[config.mk]
export PLATFORM = asap7
export DESIGN_NAME = fill_offset_encoder_flat
export DESIGN_NICKNAME = d
export VERILOG_FILES = /design/src/rtl/fill_offset_encoder_if.sv /design/src/rtl/fill_offset_encoder.sv /design/src/flat_wrapper.sv
export SDC_FILE = /design/constraint.sdc
export NUM_CORES = 1
export LEC_CHECK = 0
export BUFFER_PORTS_ARGS = -buffer_cell BUFx2_ASAP7_75t_R
export CAP_MARGIN = 20
export CORE_ASPECT_RATIO = 1.2
export CORE_MARGIN = 2.5
export CORE_UTILIZATION = 56
export CORNER = TC
export CTS_CLUSTER_SIZE = 14
export DETAILED_ROUTE_END_ITERATION = 16
export PLACE_DENSITY = 0.95
export SLEW_MARGIN = 20
export SYNTH_ARGS = -nofsm -noshare
export SYNTH_HDL_FRONTEND = slang
export SYNTH_SLANG_ARGS = --single-unit
[constraint.sdc]
# times in ps, capacitances in fF
create_clock -name clk -period 910 [get_ports clk]
set_input_delay 136.5 -clock clk [delete_from_list [all_inputs] [get_ports clk]]
set_output_delay 136.5 -clock clk [all_outputs]
set_load 10 [all_outputs]
[src/rtl/fill_offset_encoder_if.sv]
// rtl/fill_offset_encoder_if.sv - signal bundle between a fill requester and the fill offset encoder
//
// Purpose: groups the fill request, returning-word and status signals of the
//          fill offset encoder so they travel as one port.
// Signals:
//   start, set_enable[63:0], abort       fill request / cancel (requester -> encoder)
//   word_valid, word_select[7:0]         returning memory word (requester -> encoder)
//   busy, set_index[5:0], set_err        fill status (encoder -> requester)
//   offset[2:0], offset_valid, word_err  per-word result (encoder -> requester)
//   filled[7:0], fill_done               fill progress (encoder -> requester)
// Modports: master drives requests, slave is the encoder.
interface fill_offset_encoder_if;
  logic        start;
  logic [63:0] set_enable;
  logic        abort;
  logic        word_valid;
  logic [7:0]  word_select;
  logic        busy;
  logic [5:0]  set_index;
  logic        set_err;
  logic [2:0]  offset;
  logic        offset_valid;
  logic        word_err;
  logic [7:0]  filled;
  logic        fill_done;

  modport master (
    output start, set_enable, abort, word_valid, word_select,
    input  busy, set_index, set_err, offset, offset_valid, word_err, filled, fill_done
  );

  modport slave (
    input  start, set_enable, abort, word_valid, word_select,
    output busy, set_index, set_err, offset, offset_valid, word_err, filled, fill_done
  );
endinterface

[src/rtl/fill_offset_encoder.sv]
// rtl/fill_offset_encoder.sv - tracks an 8-word block fill and encodes set and word positions
//
// Purpose: on start, latches the binary encoding of a one-hot set select, then
//          accepts the 8 words of the block in any order, reporting each
//          accepted word's binary offset and rejecting bad or duplicate words.
//          Pulses fill_done once all 8 words are in.
// Ports:
//   clk  sole clock, rising edge
//   rst  asynchronous active-high reset
//   bus  fill_offset_encoder_if.slave (request inputs, registered status outputs)
module fill_offset_encoder (
  input logic                  clk,
  input logic                  rst,
  fill_offset_encoder_if.slave bus
);

  typedef enum logic [1:0] {
    IDLE = 2'd0,
    FILL = 2'd1,
    DONE = 2'd2
  } state_t;

  state_t      state;
  logic        busy_q;
  logic [5:0]  set_index_q;
  logic        set_err_q;
  logic [2:0]  offset_q;
  logic        offset_valid_q;
  logic        word_err_q;
  logic [7:0]  filled_q;
  logic        fill_done_q;

  // OR-ing the positions of all set bits gives the index when exactly one is set;
  // callers discard the result otherwise.
  function automatic logic [5:0] encode64(input logic [63:0] v);
    logic [5:0] idx;
    idx = '0;
    for (int i = 0; i < 64; i++) begin
      if (v[i]) idx = idx | 6'(i);
    end
    return idx;
  endfunction

  function automatic logic [2:0] encode8(input logic [7:0] v);
    logic [2:0] idx;
    idx = '0;
    for (int i = 0; i < 8; i++) begin
      if (v[i]) idx = idx | 3'(i);
    end
    return idx;
  endfunction

  logic        set_onehot;
  logic [5:0]  set_idx;
  logic        word_onehot;
  logic [2:0]  word_idx;
  logic        word_ok;
  logic [7:0]  filled_next;

  always_comb begin
    set_onehot  = ($countones(bus.set_enable) == 1);
    set_idx     = set_onehot ? encode64(bus.set_enable) : 6'd0;
    word_onehot = ($countones(bus.word_select) == 1);
    word_idx    = encode8(bus.word_select);
    // A word is accepted only if it names a single position not yet filled.
    word_ok     = word_onehot && !filled_q[word_idx];
    filled_next = filled_q | bus.word_select;
  end

  always_ff @(posedge clk or posedge rst) begin
    if (rst) begin
      state          <= IDLE;
      busy_q         <= 1'b0;
      set_index_q    <= '0;
      set_err_q      <= 1'b0;
      offset_q       <= '0;
      offset_valid_q <= 1'b0;
      word_err_q     <= 1'b0;
      filled_q       <= '0;
      fill_done_q    <= 1'b0;
    end else begin
      offset_valid_q <= 1'b0;
      word_err_q     <= 1'b0;
      fill_done_q    <= 1'b0;
      case (state)
        IDLE: begin
          if (bus.start) begin
            state       <= FILL;
            busy_q      <= 1'b1;
            set_index_q <= set_idx;
            set_err_q   <= !set_onehot;
            filled_q    <= '0;
          end
        end
        FILL: begin
          // abort wins over a word returning in the same cycle
          if (bus.abort) begin
            state    <= IDLE;
            busy_q   <= 1'b0;
            filled_q <= '0;
          end else if (bus.word_valid) begin
            if (word_ok) begin
              offset_q       <= word_idx;
              offset_valid_q <= 1'b1;
              filled_q       <= filled_next;
              if (filled_next == 8'hFF) begin
                state       <= DONE;
                fill_done_q <= 1'b1;
              end
            end else begin
              word_err_q <= 1'b1;
            end
          end
        end
        DONE: begin
          state  <= IDLE;
          busy_q <= 1'b0;
        end
        default: begin
          state  <= IDLE;
          busy_q <= 1'b0;
        end
      endcase
    end
  end

  assign bus.busy         = busy_q;
  assign bus.set_index    = set_index_q;
  assign bus.set_err      = set_err_q;
  assign bus.offset       = offset_q;
  assign bus.offset_valid = offset_valid_q;
  assign bus.word_err     = word_err_q;
  assign bus.filled       = filled_q;
  assign bus.fill_done    = fill_done_q;

endmodule

[src/flat_wrapper.sv]
// flat-port wrapper written by rule: the top's interface ports become plain ports
module fill_offset_encoder_flat 
  (clk, rst, bus_start, bus_set_enable, bus_abort, bus_word_valid, bus_word_select, bus_busy, bus_set_index, bus_set_err, bus_offset, bus_offset_valid, bus_word_err, bus_filled, bus_fill_done);
  fill_offset_encoder_if bus_i ();
  input logic clk;
  input logic rst;
  input wire logic [$bits(bus_i.start)-1:0] bus_start;
  input wire logic [$bits(bus_i.set_enable)-1:0] bus_set_enable;
  input wire logic [$bits(bus_i.abort)-1:0] bus_abort;
  input wire logic [$bits(bus_i.word_valid)-1:0] bus_word_valid;
  input wire logic [$bits(bus_i.word_select)-1:0] bus_word_select;
  output wire logic [$bits(bus_i.busy)-1:0] bus_busy;
  output wire logic [$bits(bus_i.set_index)-1:0] bus_set_index;
  output wire logic [$bits(bus_i.set_err)-1:0] bus_set_err;
  output wire logic [$bits(bus_i.offset)-1:0] bus_offset;
  output wire logic [$bits(bus_i.offset_valid)-1:0] bus_offset_valid;
  output wire logic [$bits(bus_i.word_err)-1:0] bus_word_err;
  output wire logic [$bits(bus_i.filled)-1:0] bus_filled;
  output wire logic [$bits(bus_i.fill_done)-1:0] bus_fill_done;
  assign bus_i.start = bus_start;
  assign bus_i.set_enable = bus_set_enable;
  assign bus_i.abort = bus_abort;
  assign bus_i.word_valid = bus_word_valid;
  assign bus_i.word_select = bus_word_select;
  assign bus_busy = bus_i.busy;
  assign bus_set_index = bus_i.set_index;
  assign bus_set_err = bus_i.set_err;
  assign bus_offset = bus_i.offset;
  assign bus_offset_valid = bus_i.offset_valid;
  assign bus_word_err = bus_i.word_err;
  assign bus_filled = bus_i.filled;
  assign bus_fill_done = bus_i.fill_done;
  fill_offset_encoder u_core (.clk(clk), .rst(rst), .bus(bus_i));
endmodule
# After elaboration in Yosys (flattened, before gate mapping)
# Cells that the tools add are included.
[op_classes]
n_addsub = 70
n_lt_le_gt_ge = 1
n_eq_ne = 9
n_mux = 100
bitwise_logic = 2
reduce_logical = 10
[op_table]
columns = ["cell", "count"]
rows = [
  ["$add 32x32->32", 34],
  ["$mux 6", 33],
  ["$mux 5", 16],
  ["$add 1x1->2", 36],
  ["$eq 32x2->1 const B", 2],
  ["$mux 4", 8],
  ["$mux 8", 4],
  ["$mux 3", 8],
  ["$mux 1", 18],
  ["$mux 2", 9],
  ["$pmux 8 s2", 1],
  ["$reduce_and 4->1", 3],
  ["$eq 8x8->1 const B", 1],
  ["$or 8x8->8", 1],
  ["$ne 3x2->1 const B", 2],
  ["$lt 3x4->1 const B", 1],
  ["$ne 2x2->1 const B", 2],
  ["$pmux 2 s2", 1],
  ["$reduce_and 2->1", 2],
  ["$bmux 1 s3", 1],
  ["$ne 3x3->1 const B", 1],
  ["$eq 2x1->1 const B", 1],
  ["$logic_not 1->1", 2],
  ["$logic_not 2->1", 1],
  ["4 further kinds", 4],
]
[totals]
reg_bits = 24
in_bits = 77
output_inout_bits = 22
wordCells = 201

# Depth between registers and ports, before layout
# Gate-level depths: netlist of run 1.
[depth]
ltp_word = 64
mapped_depth = 17
ltp_nobuf = 17

# Worst setup path after synthesis of run 1
# No wires, ideal clock.
[synth_timing]
path_kind = "in2reg"
start = "input bus_set_enable[3]"
end = "register u_core.set_index_q[3], in the netlist u_core.bus.set_index[3]"
setup_time_ps = 21.9
t_arrival_ps = 701.9
required_ps = 888.1
slack_ps = 186.1
cell_stages = 17
path_buffers = 0
cell_sequence = "AND2x2 -> FAx1 -> INVx1 -> FAx1 -> XOR2x2 -> FAx1 -> INVx1 -> FAx1 -> INVx1 -> FAx1 -> INVx1 -> FAx1 -> AND4x1 -> AND4x1 -> OA21x2 -> AND4x1 -> AO22x1"
[synth_between]
elab_chain_cells = 8
[synth_lines]
columns = ["element", "line", "rtl"]
rows = [
  ["from (decl)", "flat_wrapper.sv:8", "input wire logic [$bits(bus_i.set_enable)-1:0] bus_set_enable;"],
  ["$add 1x1->2 (implied by the code)", "fill_offset_encoder.sv:61", "set_onehot = ($countones(bus.set_enable) == 1);"],
  ["$add 32x32->32 (implied by the code) (5 in a row)", "fill_offset_encoder.sv:61", ""],
  ["$eq 32x2->1", "fill_offset_encoder.sv:61", ""],
  ["$mux 6", "fill_offset_encoder.sv:62", "set_idx = set_onehot ? encode64(bus.set_enable) : 6'd0;"],
  ["to (signal assigned)", "fill_offset_encoder.sv:90", "set_index_q <= set_idx;"],
  ["to (decl)", "fill_offset_encoder.sv:25", "logic [5:0] set_index_q;"],
]
# Every way passes these cells.
# A chain may end at the register's enable or synchronous reset.

# Final worst setup path of run 1
[layout_timing]
start = "input bus_set_enable[3]"
end = "register u_core.set_index_q[4], in the netlist u_core.bus.set_index[4]"
# Same word-level chain as after synthesis.

==> results of run 1 <==
-- path summary, 6_finish.rpt --
| kind | slack, ps | start | endpoint | depth (start not counted) |
|---|---|---|---|---|
| worst min-delay path | 55 | u_core.bus.filled[0] | u_core.bus.filled[0] | 1 |
| min in group asynchronous | 132 | rst | u_core.bus.busy | 2 |
| worst max-delay path | 171 | bus_set_enable[3] | u_core.bus.set_index[4] | 18 |
| max in group asynchronous | 744 | rst | u_core.bus.filled[1] | 2 |
| worst max register to register | 601 | u_core.state[1] | u_core.bus.set_index[4] | 5 |
| worst min register to register | 55 | u_core.bus.filled[0] | u_core.bus.filled[0] | 1 |
-- sequential cells by signal, summed over array words and instances (netlist names) --
register                 flops
u_core.state                 2
u_core.bus.busy              1
u_core.bus.offset_valid      1
u_core.bus.offset            3
u_core.bus.set_err           1
u_core.bus.word_err          1
u_core.bus.fill_done         1
u_core.bus.set_index         6
u_core.bus.filled            8
-- power by group through the flow --
stage	clock [mW]	sequential, mW	combinational [mW]
global placement	0	0.0271	0.259
global route	0.0132	0.0266	0.281
floorplan	0	0.0269	0.235
detailed placement	0	0.0272	0.267
finish	0.0121	0.0264	0.268
CTS	0.0122	0.0264	0.267
-- cells in the final DEF, fill, tap and decap left out, types with 4 or more instances in the layout --
| master | instances |
|---|---|
| NAND2x1 | 18 |
| AND4x1 | 7 |
| OAI21x1 | 5 |
| OR3x1 | 10 |
| XOR2x2 | 38 |
| NOR2x1 | 15 |
| OAI22x1 | 11 |
| OA21x2 | 12 |
| XNOR2x2 | 8 |
| OR5x1 | 15 |
| BUFx2 | 101 |
| AO22x1 | 4 |
| AND3x1 | 5 |
| FAx1 | 47 |
| AND2x2 | 41 |
| OR4x2 | 5 |
| INVx1 | 99 |
| DFFASRHQNx1 | 24 |
| TIEHIx1 | 24 |
| OR4x1 | 24 |
-- per-layer routing --
| metal | GRT usage | up-vias | part of all wire |
|---|---|---|---|
| M6 | 0 | 0 | 0 |
| M3 | 0.154 | 423 | 0.48 |
| M2 | 0.137 | 2169 | 0.25 |
| M7 | 0 | - | 0 |
| M5 | 0.0329 | 0 | 0.070 |
| M4 | 0.0448 | 77 | 0.19 |
| M1 | - | 1444 | - |
-- logic make-up (layout without fill, tap and decap cells) --
logic type / after synthesis / after routing / synth area share
AND/OR/NAND/NOR: 145 / 145 / 0.280
buffers and inverters: 104 / 200 / 0.0967
adder cells (fa/ha/maj): 49 / 49 / 0.195
XOR/XNOR: 46 / 46 / 0.146
AO/OA/AOI/OAI: 41 / 41 / 0.100
flip-flops: 24 / 24 / 0.180
other: 1 / 24 / 0.000866
-- stage by stage --
stage / std cells / cell area [um^2] / power [mW]
floorplan: 433 / 51.5 / 0.262
global placement: 600 / 60.2 / 0.286
detailed placement: 600 / 60.2 / 0.294
CTS: 603 / 60.5 / 0.306
global route: 603 / 60.5 / 0.321
finish: 603 / 60.5 / 0.306
-- final cells by class --
type | instances | area, um^2
tie | 24 | 1.05
fill | 396 | 25.3
clock buffer | 3 | 0.219
sequential | 24 | 9.10
inverter | 99 | 4.33
timing repair buffer | 98 | 7.14
tap | 74 | 2.16
multi-input combinational | 281 | 36.5
==> impl_metrics.tcl, run 1 <==
set metrics [dict create \
    drt-m2-wl_um 329 \
    yosys.cell_types.count 33 \
    switchingPower_mw 0.162 \
    firstDrtPassIters 4 \
    cp_num_buf_inv 5 \
    async_flop_share 1.00 \
    row_count 37 \
    dieArea_um2 211 \
    worst_slew_pin_slew_ps 196 \
    holdWs_ps 55.0 \
    gr-total-overflow 0 \
    grtUsageTotal 0.0755 \
    wl_per_cell_um 2.17 \
    clkPwrFrac 0.040 \
    switching_share 0.529 \
    grt_pass1_vias 4141 \
    via_per_inst 6.82 \
    critPathLaunchType "primary input" \
    cp.required_ps 943 \
    synth_common_cells "INVx1, FAx1, AND2x2" \
    die_h_um 15.4 \
    synth_top_area_share 0.190 \
    slew_violations 0 \
    yosys.cell_count.top_type "INVx1" \
    root_buffer "BUFx2" \
    crit_chain "BUFx2, AND2x2, FAx1, INVx1, FAx1, XOR2x2, FAx1, INVx1, FAx1, INVx1, FAx1, INVx1, FAx1, AND4x1, AND4x1, OA21x2, AND4x1, OA21x2" \
    synth_area_um2 50.5 \
    skew_ps 3.89 \
    cp_common_cell "FAx1" \
    worst_ir_drop_vdd_v 0.00230 \
    synth-seq-cells 24 \
    die_w_um 13.7 \
    grt_pass1_wl_mm 2.06 \
    ant_nets 0 \
    setup_tns_ps 0 \
    yosys.area.top_type "FAx1" \
    setup_violations 0 \
    hold_buffers 0 \
    numCtsBuffers 3 \
    drive_above_1_share 0.405 \
    cts_max_level 1 \
    grt_max_degree 25 \
    drc 0 \
    cpPeakStageDelay_ps 65 \
    slowest_stage "FAx1" \
    antenna_cells 0 \
    dr_wl_m4_um 255 \
    route.m3.wl_um 634 \
    areaGrowthSynthToFinish_pct 19.8 \
    status "finished clean" \
    clockBufferDepth 2 \
    first_iter_violations 128 \
    io_pins 99 \
    maxCapViolCount 0 \
    fin_nets 655 \
    path_class "primary input to flip-flop" \
    globalplace.congestion 0.621 \
    synth-seq-area-share 0.180 \
    rsz0062_at_grt "no" \
    leakage_nw 39.8 \
    drt_wl_total_mm 1.31 \
    crit_path_end_kind "flip-flop" \
    power_frac_comb 0.874 \
    seq_power_share 0.086 \
    p_int_mw 0.144 \
    critPathMaxFanout 7 \
    path_clk_slew_ps 37 \
    arrival_ps 771 \
    postCtsSetupBuffers 0 \
    relSlewSlack 0.387 \
    postLayoutCoreUtil 0.705 \
    cts_resized 0 \
    period_share 0.812 \
    place_ws_ps 124 \
    dp_hpwl_mm 1.23 \
    clock-sinks 24 \
    vias 4113 \
    ys.flop_type "DFFASRHQNx1" \
    core_um2 85.8 \
    syn_inst 410 \
    worst_slack_ps 171 \
    ys_warn_count 1 \
    start_util 0.589 \
    hold_violations 0 \
    cts_tree "done" \
    portBuffers 98 \
    ys_top_cells_by_area "FAx1, DFFASRHQNx1, XOR2x2" \
    hold_class "flip-flop to flip-flop" \
    powerDensity_nw_per_um2 5060 \
    postSynthAreaPerCell_um2 0.123 \
    crit_family "adder cells" \
    layout_min_cycle_time_ps 739 \
    clk_latency_ps 48 \
    clock.fmax_ghz 1.35 \
]
Power figures use the tool's default switching activity.
==> run 2, diff against run 1 <==
--- a/config.mk
+++ b/config.mk
@@ -5,11 +5,12 @@
 export SDC_FILE = /design/constraint.sdc
 export NUM_CORES = 1
 export LEC_CHECK = 0
+export ABC_AREA = 1
 export BUFFER_PORTS_ARGS = -buffer_cell BUFx2_ASAP7_75t_R
 export CAP_MARGIN = 20
 export CORE_ASPECT_RATIO = 1.2
 export CORE_MARGIN = 2.5
-export CORE_UTILIZATION = 56
+export CORE_UTILIZATION = 57
 export CORNER = TC
 export CTS_CLUSTER_SIZE = 14
 export DETAILED_ROUTE_END_ITERATION = 16
==> constraint.sdc (replaced) <==
# times in ps, capacitances in fF
create_clock -name clk -period 761 [get_ports clk]
set_input_delay 114.15 -clock clk [delete_from_list [all_inputs] [get_ports clk]]
set_output_delay 114.15 -clock clk [all_outputs]
set_load 10 [all_outputs]
==> impl_metrics.tcl, run 2 <==
set metrics [dict create \
    critPathLaunchType "primary input" \
    route.m3.wl_um 800 \
    yosys.cell_types.count 35 \
    final_common_cell "INVx1" \
    ys_warn_count 1 \
    yosys.cell_count.top_type "INVx1" \
    synth_common_cells "INVx1, NOR2x1, FAx1" \
    synth-seq-cells 24 \
    grt_max_degree 25 \
    postSynthAreaPerCell_um2 0.114 \
    syn_inst 522 \
    ys_top_cells_by_area "FAx1, DFFASRHQNx1, INVx1" \
    cp.required_ps 808 \
    postCtsSetupBuffers 0 \
    gr-total-overflow 0 \
    hold_class "flip-flop to flip-flop" \
    dr_wl_m4_um 228 \
    arrival_ps 771 \
    hold_buffers 0 \
    maxCapViolCount 0 \
    via_per_inst 6.59 \
    dp_hpwl_mm 1.43 \
    grt_pass1_wl_mm 2.41 \
    portBuffers 98 \
    io_pins 99 \
    drt-m2-wl_um 383 \
    dieArea_um2 232 \
    clockBufferDepth 2 \
    powerDensity_nw_per_um2 6930 \
    start_util 0.596 \
    root_buffer "BUFx4" \
    grtUsageTotal 0.0804 \
    first_iter_violations 129 \
    slew_violations 0 \
    path_class "primary input to flip-flop" \
    status "finished clean" \
    firstDrtPassIters 6 \
    leakage_nw 44.1 \
    vias 4756 \
    numCtsBuffers 3 \
    core_um2 99.7 \
    layout_min_cycle_time_ps 724 \
    synth_top_area_share 0.161 \
    crit_path_end_kind "flip-flop" \
    clk_latency_ps 54 \
    relSlewSlack 0.379 \
    cts_max_level 1 \
    final_cell_mix "INVx1, BUFx2, NOR2x1" \
    fin_area_um2 69.6 \
    setup_violations 0 \
    worst_slew_pin_slew_ps 199 \
    largest_reg_flops 8 \
    skew_ps 2.64 \
    cts_tree "done" \
    drive_above_1_share 0.301 \
    ys.flop_type "DFFASRHQNx1" \
    async_flop_share 1.00 \
    wl_per_cell_um 2.16 \
    cts_resized 0 \
    power_mw 0.482 \
    drc 0 \
    synth-seq-area-share 0.153 \
    clock-sinks 24 \
    yosys.area.top_type "FAx1" \
    worst_ir_drop_vdd_v 0.00326 \
    die_w_um 14.3 \
    fin_nets 767 \
    period_share 0.952 \
    antenna_cells 0 \
    globalplace.congestion 0.679 \
    path_clk_slew_ps 26 \
    synth_area_um2 59.4 \
    clock.fmax_ghz 1.38 \
    hold_violations 0 \
    drt_wl_total_mm 1.56 \
    ant_nets 0 \
    areaGrowthSynthToFinish_pct 17.1 \
    die_h_um 16.2 \
    rsz0062_at_grt "no" \
    place_area_um2 69.2 \
    grt_pass1_vias 4823 \
    row_count 40 \
    critPathMaxFanout 6 \
]
run 2: final timing paths:
path	depth (start not counted)	endpoint	startpoint	slack, ps
max in group asynchronous	2	u_core.bus.offset[1]	rst	623
max	21	u_core.bus.set_index[4]	bus_set_enable[3]	37
min	1	u_core.bus.filled[2]	u_core.bus.filled[2]	58
min in group asynchronous	2	u_core.bus.fill_done	rst	104
min reg2reg	1	u_core.bus.filled[2]	u_core.bus.filled[2]	58
max reg2reg	4	u_core.bus.filled[6]	u_core.state[0]	448
run 2: logic make-up (layout without fill, tap and decap cells):
logic type / count (synthesis) / count (layout) / synth area share
and+or+nand+nor: 200 / 200 / 0.348
buffers and inverters: 154 / 251 / 0.122
AOI/OAI and AO/OA: 58 / 58 / 0.113
adders and majority gates: 48 / 48 / 0.164
xor gates and xnor gates: 37 / 37 / 0.101
DFF: 24 / 24 / 0.153
other: 1 / 24 / 0.000736
run 2: critical path: stages:
cell,delay [ps]
BUFx2,21
AND2x2,26
FAx1,59
INVx1,22
FAx1,32
XOR2x2,44
FAx1,40
INVx1,20
FAx1,51
INVx1,22
FAx1,58
INVx1,20
FAx1,52
NAND2x1,26
NOR3x1,19
NAND3x1,27
NOR3x1,19
NAND3x1,24
NOR2x1,17
NAND2x1,36
AOI21x1,17
run 2: through the flow:
| stage | instances | setup TNS [ps] | hold WS (ps) | worst slack, ps | utilization |
|---|---|---|---|---|---|
| finish | 722 | 0 | 58.4 | 36.6 | 0.698 |
| global route | 722 | 0 | 59.5 | 12.1 | 0.698 |
| CTS | 722 | 0 | 56.5 | 42.2 | 0.698 |
| detailed placement | 718 | -72.3 | 57.5 | -13.1 | 0.694 |
| global placement | 718 | 0 | 57.3 | 21.4 | 0.694 |
| floorplan | 545 | 0 | 54.8 | 67.8 | - |
run 2: final cells by class:
type | count | area (um^2)
Sequential cell | 24 | 9.10
Clock inverter | 1 | 0.0729
Tie cell | 24 | 1.05
Timing Repair Buffer | 98 | 7.14
Clock buffer | 3 | 0.306
Inverter | 149 | 6.53
Fill cell | 443 | 30.1
Multi-Input combinational cell | 343 | 43.1
Tap cell | 80 | 2.33
run 2: per-layer routing:
| layer | vias up | global-route usage | share of wire |
|---|---|---|---|
| M2 | 2557 | 0.137 | 0.25 |
| M1 | 1690 | - | - |
| M7 | - | 0 | 0.00064 |
| M4 | 86 | 0.0312 | 0.15 |
| M3 | 419 | 0.179 | 0.51 |
| M6 | 2 | 0 | 0 |
| M5 | 2 | 0.0430 | 0.091 |
run 2: report_power, final:
part / total (mW) / switching [mW] / internal (mW)
clock network: 0.0195 / 0.0118 / 0.00774
logic: 0.414 / 0.260 / 0.154
registers: 0.0487 / 0.00526 / 0.0434
total: 0.482 / 0.277 / 0.205
==> run 3, diff against run 2 <==
--- a/config.mk
+++ b/config.mk
@@ -8,7 +8,6 @@
 export ABC_AREA = 1
 export BUFFER_PORTS_ARGS = -buffer_cell BUFx2_ASAP7_75t_R
 export CAP_MARGIN = 20
-export CORE_ASPECT_RATIO = 1.2
 export CORE_MARGIN = 2.5
 export CORE_UTILIZATION = 57
 export CORNER = TC
==> impl_metrics.tcl, run 3 (synthesized netlist as in run 2, its figures left out) <==
set metrics [dict create \
    portBuffers 98 \
    clockBufferDepth 2 \
    crit_path_end_kind "flip-flop" \
    arrival_ps 750 \
    clock-sinks 24 \
    firstDrtPassIters 4 \
    path_clk_slew_ps 41 \
    die_h_um 15.2 \
    hold_violations 0 \
    reg2reg_slack_ps 453 \
    finalNonFillerCells 716 \
    worst_slew_pin_slew_ps 211 \
    worst_ir_drop_vdd_v 0.00898 \
    r2r.worst_path.cells 4 \
    powerDensity_nw_per_um2 6910 \
    hold_path.startpoint "u_core.bus.filled[2]" \
    clk_latency_ps 49 \
    hold_class "flip-flop to flip-flop" \
    status "finished clean" \
    postLayoutCoreUtil 0.685 \
    critPathLaunchType "primary input" \
    worst_slack_ps 54.8 \
    place_area_um2 69.0 \
    fin_area_um2 69.4 \
    vias 4648 \
    dieArea_um2 231 \
    maxCapViolCount 0 \
    r2r_end "u_core.bus.filled[5]" \
    postCtsSetupBuffers 0 \
    relSlewSlack 0.342 \
    cts_resized 0 \
    drc 0 \
    leakage_nw 44.1 \
    skew_ps 4.55 \
    cp.required_ps 805 \
    hold_depth 1 \
    rsz0062_at_grt "no" \
    grt_pass1_wl_mm 2.32 \
    clock.fmax_ghz 1.42 \
    r2r-start "u_core.state[0]" \
    setup_tns_ps 0 \
    path_class "primary input to flip-flop" \
    grtUsageTotal 0.0767 \
    fin_nets 767 \
    final_cell_mix "INVx1, BUFx2, NOR2x1" \
    areaGrowthSynthToFinish_pct 16.8 \
    critPathMaxFanout 6 \
    via_per_inst 6.49 \
    numCtsBuffers 3 \
    cts_tree "done" \
    dp_hpwl_mm 1.37 \
    first_iter_violations 103 \
    final_common_cell "INVx1" \
    largest_reg_flops 8 \
    gr-total-overflow 0 \
    root_buffer "BUFx2" \
    start_util 0.586 \
    slew_violations 0 \
    layout_min_cycle_time_ps 706 \
    period_share 0.928 \
    globalplace.congestion 0.669 \
    whs_endpoint "u_core.bus.filled[2]" \
    drive_above_1_share 0.301 \
    cts_max_level 1 \
    grt_pass1_vias 4722 \
    wl_per_cell_um 2.04 \
    row_count 37 \
    antenna_cells 0 \
    grt_max_degree 25 \
    place_ws_ps -1.42 \
    drt_wl_total_mm 1.46 \
    setup_violations 0 \
    placed_cells 712 \
    core_um2 101 \
    io_pins 99 \
    ant_nets 0 \
    hold_buffers 0 \
    die_w_um 15.2 \
]
-- run 3: through the flow --
stage          hold WS [ps]  total power, mW
6_report               56.5            0.480
5_1_grt                59.7            0.501
4_1_cts                57.0            0.480
3_5_place_dp           58.9            0.460
3_3_place_gp           56.8            0.449
2_1_floorplan          54.8            0.409
-- run 3: worst max-delay path: stages --
cell and delay [ps]:
BUFx2 21, AND2x2 26, FAx1 56, INVx1 21
FAx1 31, XOR2x2 44, FAx1 40, INVx1 20
FAx1 53, INVx1 21, FAx1 57, INVx1 20
FAx1 48, NAND2x1 24, NOR3x1 17, NAND3x1 25
NOR3x1 17, NAND3x1 22, NOR2x1 16, NAND2x1 35
AOI21x1 17
-- run 3: power by group --
| group | switching, mW | total (mW) | internal, mW | leakage (nW) |
|---|---|---|---|---|
| clock | 0.0112 | 0.0197 | 0.00849 | 0.443 |
| sequential | 0.00528 | 0.0485 | 0.0433 | 3.85 |
| combinational | 0.258 | 0.412 | 0.154 | 39.8 |
| total | 0.274 | 0.480 | 0.206 | 44.1 |
-- run 3: worst max-delay path by stage --
stage / from / endpoint / slack [ps]
after global routing: bus_set_enable[3] / u_core.bus.set_index[0] / 25
after global placement: bus_set_enable[3] / u_core.bus.set_index[2] / 17
after detailed placement: bus_set_enable[3] / u_core.bus.set_index[0] / -1
after floorplan: bus_set_enable[3] / u_core.bus.set_index[0] / 68
final: bus_set_enable[3] / u_core.bus.set_index[0] / 55
after CTS: bus_set_enable[3] / u_core.bus.set_index[0] / 55
-- run 3: routing by layer --
layer / GRT usage / wire length [um] / up-vias / part of all wire
M1: - / - / 1693 / -
M2: 0.146 / 394 / 2482 / 0.27
M3: 0.164 / 722 / 398 / 0.49
M4: 0.0395 / 241 / 75 / 0.17
M5: 0.0226 / 100 / 0 / 0.069
M6: 0 / 0 / 0 / 0
M7: 0 / 0 / - / 0
-- run 3: layout make-up --
class / count / area (um^2)
Clock buffer: 4 / 0.394
Fill cell: 481 / 32.0
Inverter: 149 / 6.53
Multi-Input combinational cell: 343 / 43.1
Sequential cell: 24 / 9.10
Tap cell: 74 / 2.16
Tie cell: 24 / 1.05
Timing Repair Buffer: 98 / 7.14
